File: src/rtl/bitpack_pkg.sv
// Shared types and constants for the bitpack stochastic datapath.
// Holds the generator FSM states and the Galois LFSR step function.
package bitpack_pkg;

    typedef enum logic [1:0] {
        IDLE = 2'd0,
        RUN  = 2'd1,
        FIN  = 2'd2
    } sn_state_t;

    localparam int          SN_WIDTH = 16;
    localparam logic [15:0] SN_SEED  = 16'hACE1;
    localparam logic [15:0] SN_TAPS  = 16'hB400;

    // One right-shifting Galois step; callers narrow the result to their width.
    function automatic logic [31:0] lfsr_next(
        input logic [31:0] state,
        input logic [31:0] taps
    );
        return state[0] ? ((state >> 1) ^ taps) : (state >> 1);
    endfunction

endpackage

File: src/rtl/sn_generator_lfsr.sv
// Galois LFSR used as the random source of the stochastic-number generator.
// Load restarts the sequence from the seed; a zero seed is replaced by 1.
module sn_lfsr
    import bitpack_pkg::*;
#(
    parameter int               WIDTH = SN_WIDTH,
    parameter logic [WIDTH-1:0] SEED  = WIDTH'(SN_SEED),
    parameter logic [WIDTH-1:0] TAPS  = WIDTH'(SN_TAPS)
) (
    input  logic             clk,
    input  logic             rst_n,
    input  logic             load,
    input  logic             step,
    output logic [WIDTH-1:0] state
);

    localparam logic [WIDTH-1:0] SEED_SAFE =
        (SEED == '0) ? WIDTH'(1) : SEED;

    // LFSR state: reseed on load, otherwise advance one step when asked.
    always_ff @(posedge clk or negedge rst_n) begin
        if (!rst_n) begin
            state <= SEED_SAFE;
        end else if (load) begin
            state <= SEED_SAFE;
        end else if (step) begin
            state <= WIDTH'(lfsr_next(32'(state), 32'(TAPS)));
        end
    end

endmodule

File: src/rtl/sn_generator.sv
// Stochastic-number generator: signed value in, ternary P/N bitstream out.
// Stream length is programmable; EN_OUT marks each valid element.
module sn_generator
    import bitpack_pkg::*;
#(
    parameter int               WIDTH     = SN_WIDTH,
    parameter logic [WIDTH-1:0] LFSR_SEED = WIDTH'(SN_SEED),
    parameter logic [WIDTH-1:0] LFSR_TAPS = WIDTH'(SN_TAPS)
) (
    input  logic        CLK,
    input  logic        RST_X,
    input  logic [31:0] DATA_IN,
    input  logic        DATA_WE,
    input  logic        LEN_WE,
    input  logic        START,
    output logic        SN_OUT_P,
    output logic        SN_OUT_N,
    output logic        EN_OUT,
    output logic        BUSY,
    output logic        DONE
);

    sn_state_t        state;
    sn_state_t        state_next;
    logic [WIDTH:0]   value;
    logic [31:0]      length;
    logic [31:0]      remaining;
    logic [WIDTH-1:0] rnd;
    logic [WIDTH:0]   mag;
    logic             sign;
    logic             hit;
    logic             run;
    logic             start_ok;

    assign start_ok = START && (state == IDLE);
    assign run      = (state == RUN);
    assign sign     = value[WIDTH];
    // Negating -2^WIDTH wraps to itself, which reads as 2^WIDTH unsigned.
    assign mag      = sign ? -value : value;
    assign hit      = {1'b0, rnd} < mag;

    sn_lfsr #(
        .WIDTH (WIDTH),
        .SEED  (LFSR_SEED),
        .TAPS  (LFSR_TAPS)
    ) u_lfsr (
        .clk   (CLK),
        .rst_n (RST_X),
        .load  (start_ok),
        .step  (run),
        .state (rnd)
    );

    // Value and length registers written from the CPU interface.
    always_ff @(posedge CLK or negedge RST_X) begin
        if (!RST_X) begin
            value  <= '0;
            length <= '0;
        end else begin
            if (DATA_WE) begin
                value <= DATA_IN[WIDTH:0];
            end
            if (LEN_WE) begin
                length <= DATA_IN;
            end
        end
    end

    // FSM state register.
    always_ff @(posedge CLK or negedge RST_X) begin
        if (!RST_X) begin
            state <= IDLE;
        end else begin
            state <= state_next;
        end
    end

    // Next-state logic; START is only honoured in IDLE.
    always_comb begin
        state_next = state;
        unique case (state)
            IDLE: begin
                if (START) begin
                    state_next = (length != '0) ? RUN : FIN;
                end
            end
            RUN: begin
                if (remaining <= 32'd1) begin
                    state_next = FIN;
                end
            end
            FIN: begin
                state_next = IDLE;
            end
            default: begin
                state_next = IDLE;
            end
        endcase
    end

    // Remaining-element counter; saturates at zero instead of wrapping.
    always_ff @(posedge CLK or negedge RST_X) begin
        if (!RST_X) begin
            remaining <= '0;
        end else if (start_ok) begin
            remaining <= length;
        end else if (run && (remaining != '0)) begin
            remaining <= remaining - 32'd1;
        end
    end

    // Registered stream outputs and status flags.
    always_ff @(posedge CLK or negedge RST_X) begin
        if (!RST_X) begin
            SN_OUT_P <= 1'b0;
            SN_OUT_N <= 1'b0;
            EN_OUT   <= 1'b0;
            BUSY     <= 1'b0;
            DONE     <= 1'b0;
        end else begin
            SN_OUT_P <= run && hit && !sign;
            SN_OUT_N <= run && hit && sign;
            EN_OUT   <= run;
            BUSY     <= (state_next != IDLE);
            DONE     <= (state == FIN);
        end
    end

endmodule
File: config.mk
export PLATFORM = ihp-sg13g2
export DESIGN_NAME = sn_generator
export DESIGN_NICKNAME = d
export VERILOG_FILES = /design/src/rtl/bitpack_pkg.sv /design/src/rtl/sn_generator_lfsr.sv /design/src/rtl/sn_generator.sv
export SDC_FILE = /design/constraint.sdc
export NUM_CORES = 1
export LEC_CHECK = 0
export BUFFER_PORTS_ARGS = -buffer_cell sg13g2_buf_2
export CAP_MARGIN = 10
export CELL_PAD_IN_SITES_DETAIL_PLACEMENT = 2
export CELL_PAD_IN_SITES_GLOBAL_PLACEMENT = 2
export CORE_UTILIZATION = 41
export DETAILED_ROUTE_END_ITERATION = 12
export GPL_ROUTABILITY_DRIVEN = 0
export GPL_TIMING_DRIVEN = 0
export PLACE_DENSITY = 0.88
export REMOVE_ABC_BUFFERS = 1
export SYNTH_ARGS = -nofsm -noshare
export SYNTH_HDL_FRONTEND = slang
export SYNTH_HIERARCHICAL = 1
export SYNTH_SLANG_ARGS = --single-unit
export TNS_END_PERCENT = 10
File: constraint.sdc
create_clock -name CLK -period 2.1 [get_ports CLK]
set_input_delay 0.315 -clock CLK [delete_from_list [all_inputs] [get_ports CLK]]
set_output_delay 0.315 -clock CLK [all_outputs]
set_load 0.03 [all_outputs]
# ---- Word-level counts from Yosys, hierarchy flattened
# Index checks and enable logic that the tools add are counted.
dict set report totals {
  reg_bits 104
  input_bits 37
}
dict set report classes {
  add_sub_neg 2
  n_lt_le_gt_ge 2
  eq_ne 2
  n_mux 10
  n_bitwise 1
  reduce_logical 12
}
# cell n
set ops {}
lappend ops {{two-way mux 32 bit} 2}
lappend ops {{nonzero test 32 bit} 2}
lappend ops {{two-way mux 16 bit} 3}
lappend ops {{less-or-equal comparator 32 x 1 -> 1 bit (second input constant)} 1}
lappend ops {{subtractor 32 x 1 -> 32 bit (second input constant)} 1}
lappend ops {{less-than comparator 16 x 17 -> 1 bit} 1}
lappend ops {{two-way mux 17 bit} 1}
lappend ops {{negator 17 bit} 1}
lappend ops {{two-way mux 2 bit} 3}
lappend ops {{nonzero test 2 bit} 3}
lappend ops {{logical AND 1 bit} 5}
lappend ops {{NOT 3 -> 4 bit} 1}
lappend ops {{one-hot mux 2 bit (2 select lines)} 1}
lappend ops {{equality test 2 x 1 -> 1 bit (second input constant)} 1}
lappend ops {{equality test 2 bit (second input constant)} 1}
lappend ops {{zero test 2 bit} 1}
lappend ops {{zero test 1 bit} 1}

# ---- Logic depth before layout (Yosys ltp)
# Gate-level depths: netlist (run 1).
dict set report depth {
  ltp_word 5
  mapped_depth 13
}

# ---- By module
# Netlist (run 1), hierarchy kept.
# module instances cells_each area_per_inst_um2 seq_area_each_um2
set by_module_without_submodules {}
lappend by_module_without_submodules {sn_generator 1 538 8868.4 4311.0}
lappend by_module_without_submodules {sn_lfsr 1 77 1326.3 783.8}

# ---- Worst setup path before layout (run 1)
# OpenSTA, ideal clock, no wires.
dict set report synth_path {
  path_type {register to register}
  start {register remaining[0]}
  end {register remaining[29]}
  setup_time_ps 127
  t_arrival_ps 1451
  setup_slack_ps 522
  stages_incl_launch_ff 12
  synth_period_minus_slack_ps 1578
  cell_sequence {dfrbpq_1 buf_8 nor4_2 nand4_1 buf_4 nor2_2 inv_4 nor4_2 nand4_1 or3_1 nand3_1 nand3_1}
}
dict set report synth_via {
  elab_chain_cells 3
}
# item line_no
set synth_lines {}
lappend synth_lines {{start, declared} sn_generator.sv:27} ;# logic [31:0] remaining;
lappend synth_lines {{start signal, assigned} sn_generator.sv:106} ;# remaining <= length;
lappend synth_lines {{start signal, assigned} sn_generator.sv:108} ;# remaining <= remaining - 32'd1;
lappend synth_lines {{subtractor 32 x 1 -> 32 bit or nonzero test 32 bit (tied branches)} {sn_generator.sv:108, sn_generator.sv:107}}
lappend synth_lines {{two-way mux 32 bit or logical AND 1 bit (tied branches)} sn_generator.sv:107} ;# end else if (run && (remaining != '0)) begin
lappend synth_lines {{two-way mux 32 bit or nonzero test 2 bit (tied branches)} n/a}
# Several ways; a longest one is shown, not always the timed one. The select of a mux whose other input is x is not followed.
# A chain may end at the register's enable or synchronous reset.

# ---- Worst setup path in the final report (run 1)
dict set report layout_path {
  start {register value[2]}
  end {register SN_OUT_N}
}
dict set report layout_via {
  elab_chain_cells 5
}
# item line_no
set layout_lines {}
lappend layout_lines {{start, declared} sn_generator.sv:25} ;# logic [WIDTH:0] value;
lappend layout_lines {{start signal, assigned} sn_generator.sv:61} ;# value <= DATA_IN[WIDTH:0];
lappend layout_lines {{negator 17 bit} sn_generator.sv:39} ;# assign mag = sign ? -value : value;
lappend layout_lines {{two-way mux 17 bit *} sn_generator.sv:39}
lappend layout_lines {{less-than comparator 16 x 17 -> 1 bit *} sn_generator.sv:40} ;# assign hit = {1'b0, rnd} < mag;
lappend layout_lines {{logical AND 1 bit * (2 in a row)} sn_generator.sv:122} ;# SN_OUT_N <= run && hit && sign;
lappend layout_lines {{end signal, assigned} sn_generator.sv:122}
lappend layout_lines {{end, declared} sn_generator.sv:17} ;# output logic SN_OUT_N,
# Mark *: on every way between the ends. The rest lies on a longest branch, timed or not.

==> flow_summary_export.csv, run 1 <==
group,metric,value,unit
power,p_per_area,418,nW/um^2
timing,layout_min_cycle_time,1.93,ns
layout,utilization,0.473,
layout,drive_gt1_frac,0.109,
logic_synthesis,ys_types,32,
critical_path,worstPathArrival,2.10,ns
timing,drv_fanout,1,
logic_synthesis,synth_seq_cells,104,
drt,via_per_inst,6.79,
floorplan,rows,41,
floorplan,die_x,193,microns
worst_hold_path,min_to,"length[27]",
logic_synthesis,ys_seq_area_frac,0.500,
floorplan,tap_cells,0,
worst_hold_path,holdCritStartpoint,"DATA_IN[27]",
drt,post-route-drc-count,0,
timing,fin_skew,0.00172,ns
power,leakage,850,nW
global_route,grt_pass1_vias,5153,
timing,slew_viol_final,0,
floorplan,dieHeight,193,microns
clocking,cts_made_buffers,17,
drt,routed_wirelength,23900,microns
critical_path,crit_path_end_kind,"register",
global_route,track_usage,0.0880,
logic_synthesis,yosys_warnings,4,
critical_path,reg2regPathDepth,11,
timing,fin_setup_tns,0,ns
global_route,grt_pass1_wl,37300,microns
timing,fmax,517,MHz
critical_path,required,2.27,ns
floorplan,coreArea,24300,sq um
drt,post_drt_wl_per_cell,33.8,microns
logic_synthesis,ys_dominant_reg_cell,"dfrbpq_1",
worst_hold_path,holdPathStages,3,
placed_design,hpwl,17600,microns
drt,dr.first_iter.drc_count,304,
timing,maxSlewHeadroom,0.879,
placed_design,io_buffers,41,
floorplan,ios,42,
global_route,antenna_found_initial,0,
clocking,clk_latency,0.30,ns
layout,syn_to_final_growth,12.8,%
timing,worst_pin_slew,0.304,ns
critical_path,ff2ff_setup_slack,0.17,ns
outcome,status,"finished, violations left",
global_route,grt.overflow.total,0,
worst_hold_path,hp-class,"primary input to register",
clocking,cts_tree,"done",
outcome,failed_checks,"max-fanout violations",
critical_path,r2r_end,"SN_OUT_N",
critical_path,r2r-start,"value[2]",
clocking,cts_buffer_depth,2,
layout,layout_common_cells,"dfrbpq_1 (104), o21ai_1 (75), nand2_1 (61)",
clocking,clk_pin_slew,0.03,ns
drt,antenna_left,0,
timing,hold_violations,0,
drt,num_vias,4813,
timing,setup_viol,0,
layout,final_common_cell,"dfrbpq_1",
power,irDropWorstVdd,11.1,mV
timing,holdWs,0.192,ns
layout,nets,740,
layout,num_antenna_cells,0,
clocking,cts_sinks,104,
timing,period_share,0.921,
job,maxCapViolCount,0,
logic_synthesis,netlist_area,10200,sq um
global_route,grt_max_degree,17,
critical_path,worstSetupPathType,"register to register",
clocking,cts_max_level,4,
logic_synthesis,postSynthCellCount,615,
floorplan,die_area,37100,sq um
clocking,root_buffer,"buf_8",
floorplan,initial_core_util,0.419,
critical_path,start_kind,"register",
drt,drt_pre_antenna_iters,4,
logic_synthesis,avgSynthCellArea,16.6,sq um
critical_path,crit_fanout,8,
worst max-delay path, cell delays in order (launching register included):
cell	delay (ns)
dfrbpq_1	0.19
buf_1	0.16
nor4_2	0.27
nand3_1	0.14
buf_4	0.12
or3_1	0.19
nand3_1	0.08
a21oi_1	0.09
nor4_2	0.18
nand3_1	0.11
o21ai_1	0.16
o21ai_1	0.11
cells by family (layout without fill, tap and decap cells):
family / count (synthesis) / in the layout / share of synthesized area
simple gates: 231 / 231 / 0.208
compound gates: 142 / 142 / 0.136
mux: 40 / 40 / 0.0712
buf+inv: 80 / 174 / 0.0596
flops: 104 / 104 / 0.500
xor+xnor: 18 / 18 / 0.0256
stage by stage:
stage | worst slack, ns | instances | instance area (sq um) | power (mW)
6_report | 0.165 | 709 | 11500 | 4.80
4_1_cts | 0.0119 | 705 | 11400 | 4.82
3_3_place_gp | -0.762 | 618 | 10200 | 3.03
2_1_floorplan | 0.208 | 577 | 9820 | 2.91
5_1_grt | -0.0141 | 709 | 11500 | 4.94
3_5_place_dp | -0.478 | 674 | 10600 | 3.06
timing repair:
action / in CTS / in global routing
gates resized for setup: 2 / 4
hold buffers: 0 / 0
setup buffers: 6 / 5
pin swaps: 4 / 3
endpoints found under the setup margin: 26 / 17
worst max-delay path by stage:
stage / to / start / slack (ns)
finish: SN_OUT_N / value[2] / 0.17
global route: SN_OUT_N / value[2] / -0.01
CTS: remaining[18] / remaining[5] / 0.01
detailed placement: remaining[18] / remaining[6] / -0.48
global placement: remaining[28] / START / -0.76
floorplan: remaining[28] / START / 0.21
state kept, by name (all words and copies together) (netlist names):
name          flops
BUSY              1
DONE              1
value            17
EN_OUT            1
u_lfsr/state     16
remaining        32
SN_OUT_P          1
length           32
state             2
SN_OUT_N          1
final cells by class:
cell class | instances | area, sq um
fill | 1570 | 12800
sequential | 104 | 5090
multi-input combinational | 431 | 4510
timing repair buffer | 107 | 867
clock buffer | 17 | 749
inverter | 42 | 234
clock inverter | 8 | 43.5
routing by layer:
layer | vias to the layer above | share of wire | track usage | routed length, microns
Metal3 | 67 | 0.40 | 0.127 | 9620
Metal4 | 0 | 0.017 | 0.00204 | 410
Metal1 | 2414 | - | - | -
Metal2 | 2332 | 0.58 | 0.234 | 13900
Metal5 | - | 0 | 0 | 0
Yosys cell counts (7+ instances only):
library cell	count	share of area
a21oi_1	41	0.036
a221oi_1	12	0.017
a22oi_1	9	0.0096
buf_1	23	0.016
buf_2	7	0.0062
dfrbpq_1	104	0.50
inv_1	41	0.022
mux2_1	40	0.071
nand2_1	62	0.044
nand2b_1	20	0.018
nand3_1	27	0.024
nand3b_1	8	0.010
nand4_1	12	0.013
nor2_1	32	0.023
nor2b_1	12	0.011
nor3_1	16	0.014
nor4_1	12	0.013
o21ai_1	75	0.067
or2_1	7	0.0062
xnor2_1	12	0.017
where the power goes:
part / switching, mW / total, mW / internal (mW)
combinational: 0.160 / 0.288 / 0.128
sequential: 0.0651 / 2.76 / 2.69
clock: 0.604 / 1.76 / 1.15
total: 0.829 / 4.80 / 3.97
No activity file was read; power rests on OpenSTA's default activity.
==> run 2, diff against run 1 <==
Settings changed: GPL_TIMING_DRIVEN 0 to 1.
==> flow_summary_export.csv, run 2 (same netlist as run 1, synthesis figures left out) <==
group,metric,value,unit
timing,drv_fanout,1,
critical_path,reg2regPathDepth,11,
layout,drive_gt1_frac,0.111,
job,maxCapViolCount,0,
floorplan,rows,41,
timing,fin_skew,0.0115,ns
global_route,grt_max_degree,17,
timing,setup_viol,0,
critical_path,crit_path_end_kind,"register",
drt,via_per_inst,6.87,
drt,antenna_left,0,
drt,routed_wirelength,23500,microns
clocking,holdBufCountCts,0,
timing,worst_pin_slew,0.368,ns
floorplan,die_area,37100,sq um
drt,dr.first_iter.drc_count,298,
global_route,grt_pass1_vias,5056,
worst_hold_path,hp-class,"primary input to register",
timing,period_share,0.940,
timing,maxSlewHeadroom,0.853,
global_route,grt_pass1_wl,36800,microns
timing,layout_min_cycle_time,1.97,ns
timing,fin_setup_tns,0,ns
placed_design,hpwl,17700,microns
critical_path,crit_slowest_cell,"nor4_2",
layout,syn_to_final_growth,12.3,%
outcome,failed_checks,"max-fanout violations",
critical_path,path_delay_family,"simple AND/OR/NAND/NOR gates",
clocking,cts_buffer_depth,2,
layout,layout_common_cells,"dfrbpq_1 (104), o21ai_1 (75), nand2_1 (62)",
worst_hold_path,holdPathStages,3,
layout,final_common_cell,"dfrbpq_1",
layout,nets,732,
power,leakage,852,nW
clocking,cts_max_level,4,
layout,finalInstanceArea,11400,sq um
critical_path,start_kind,"register",
critical_path,path_cells,"nor4_1, nand4_1, buf_2, buf_1, nor2_2, inv_4, nor4_2, nand4_1, or3_1, nand3_1, nand3_1",
critical_path,timing.critical_path.buf_inv,3,
clocking,clk_pin_slew,0.03,ns
clocking,root_buffer,"buf_8",
timing,hold_violations,0,
critical_path,cp.depth,11,
layout,num_antenna_cells,0,
critical_path,worstPathArrival,2.14,ns
critical_path,crit_fanout,7,
global_route,track_usage,0.0866,
placed_design,dp.cells,674,
layout,utilization,0.471,
clocking,cts_made_buffers,17,
floorplan,die_x,193,microns
power,irDropWorstVdd,4.68,mV
placed_design,place_area,10600,sq um
floorplan,coreArea,24300,sq um
global_route,antenna_found_initial,0,
critical_path,slowest_delay,0.26,ns
layout,top_regs,"length x32, remaining x32, value x17",
drt,post_drt_wl_per_cell,33.5,microns
layout,final_cell_count_no_fill,701,
floorplan,ios,42,
drt,drt_pre_antenna_iters,4,
timing,fmax,507,MHz
timing,rsz0062_at_grt,"true",
layout,n_fill_cell,1566,
floorplan,tap_cells,0,
power,total_power,4.78,mW
floorplan,dieHeight,193,microns
timing,slew_viol_final,0,
drt,post-route-drc-count,0,
power,p_per_area,417,nW/um^2
drt,num_vias,4819,
critical_path,worstSetupPathType,"register to register",
clocking,clk_latency,0.31,ns
global_route,grt.overflow.total,0,
clocking,cts_tree,"done",
layout,regArea,5090,sq um
outcome,status,"finished, violations left",
clocking,cts_sinks,104,
critical_path,required,2.27,ns
floorplan,initial_core_util,0.419,
layout,multi_input_area,4510,sq um
placed_design,io_buffers,41,
run 2: cell types whose count changed in the layout (fill, tap and decap cells not counted):
cell / change
a21oi_1: -1
a21oi_2: +1
buf_1: -9
buf_4: +1
nand2_1: +1
nand2_2: -1
run 2: cell type report:
type	count	share of cell area
Clock inverter	8	0.00380
Multi-Input combinational cell	431	0.394
Clock buffer	17	0.0655
Sequential cell	104	0.445
Timing Repair Buffer	99	0.0713
Inverter	42	0.0204
run 2: per-layer routing:
| layer | vias to the layer above | routed length (microns) | GRT usage |
|---|---|---|---|
| Metal1 | 2403 | - | - |
| Metal2 | 2337 | 14300 | 0.246 |
| Metal3 | 79 | 8680 | 0.115 |
| Metal4 | 0 | 507 | 0 |
| Metal5 | - | 0 | 0 |
run 2: stage by stage:
step,setup WS [ns],hold slack (ns)
finish,0.126,0.180
global route,-0.0569,0.144
CTS,0.0157,0.168
detailed placement,0.110,0.263
global placement,0.224,0.255
floorplan,0.208,0.240
run 2: what timing repair did:
item / CTS / global route
gates resized for setup: 0 / 4
setup endpoints to repair: 0 / 20
setup buffers: 0 / 2
run 2: power breakdown:
part | internal (mW) | total, mW | switching, mW
Combinational | 0.127 | 0.281 | 0.154
Clock | 1.15 | 1.74 | 0.583
Sequential | 2.69 | 2.76 | 0.0695
run 2: final timing paths:
| kind | startpoint | endpoint | slack (ns) |
|---|---|---|---|
| worst max-delay path | remaining[5] | remaining[29] | 0.13 |
| worst min-delay path | DATA_IN[15] | length[15] | 0.18 |
| worst max register to register | remaining[5] | remaining[29] | 0.13 |
| worst min register to register | state[0] | DONE | 0.27 |
| max in group asynchronous | RST_X | length[19] | 1.14 |
| min in group asynchronous | RST_X | remaining[3] | 0.29 |
run 2: worst min-delay path, cell delays in order:
cell and delay (ns):
buf_2 0.06, nand2_1 0.03, o21ai_1 0.04
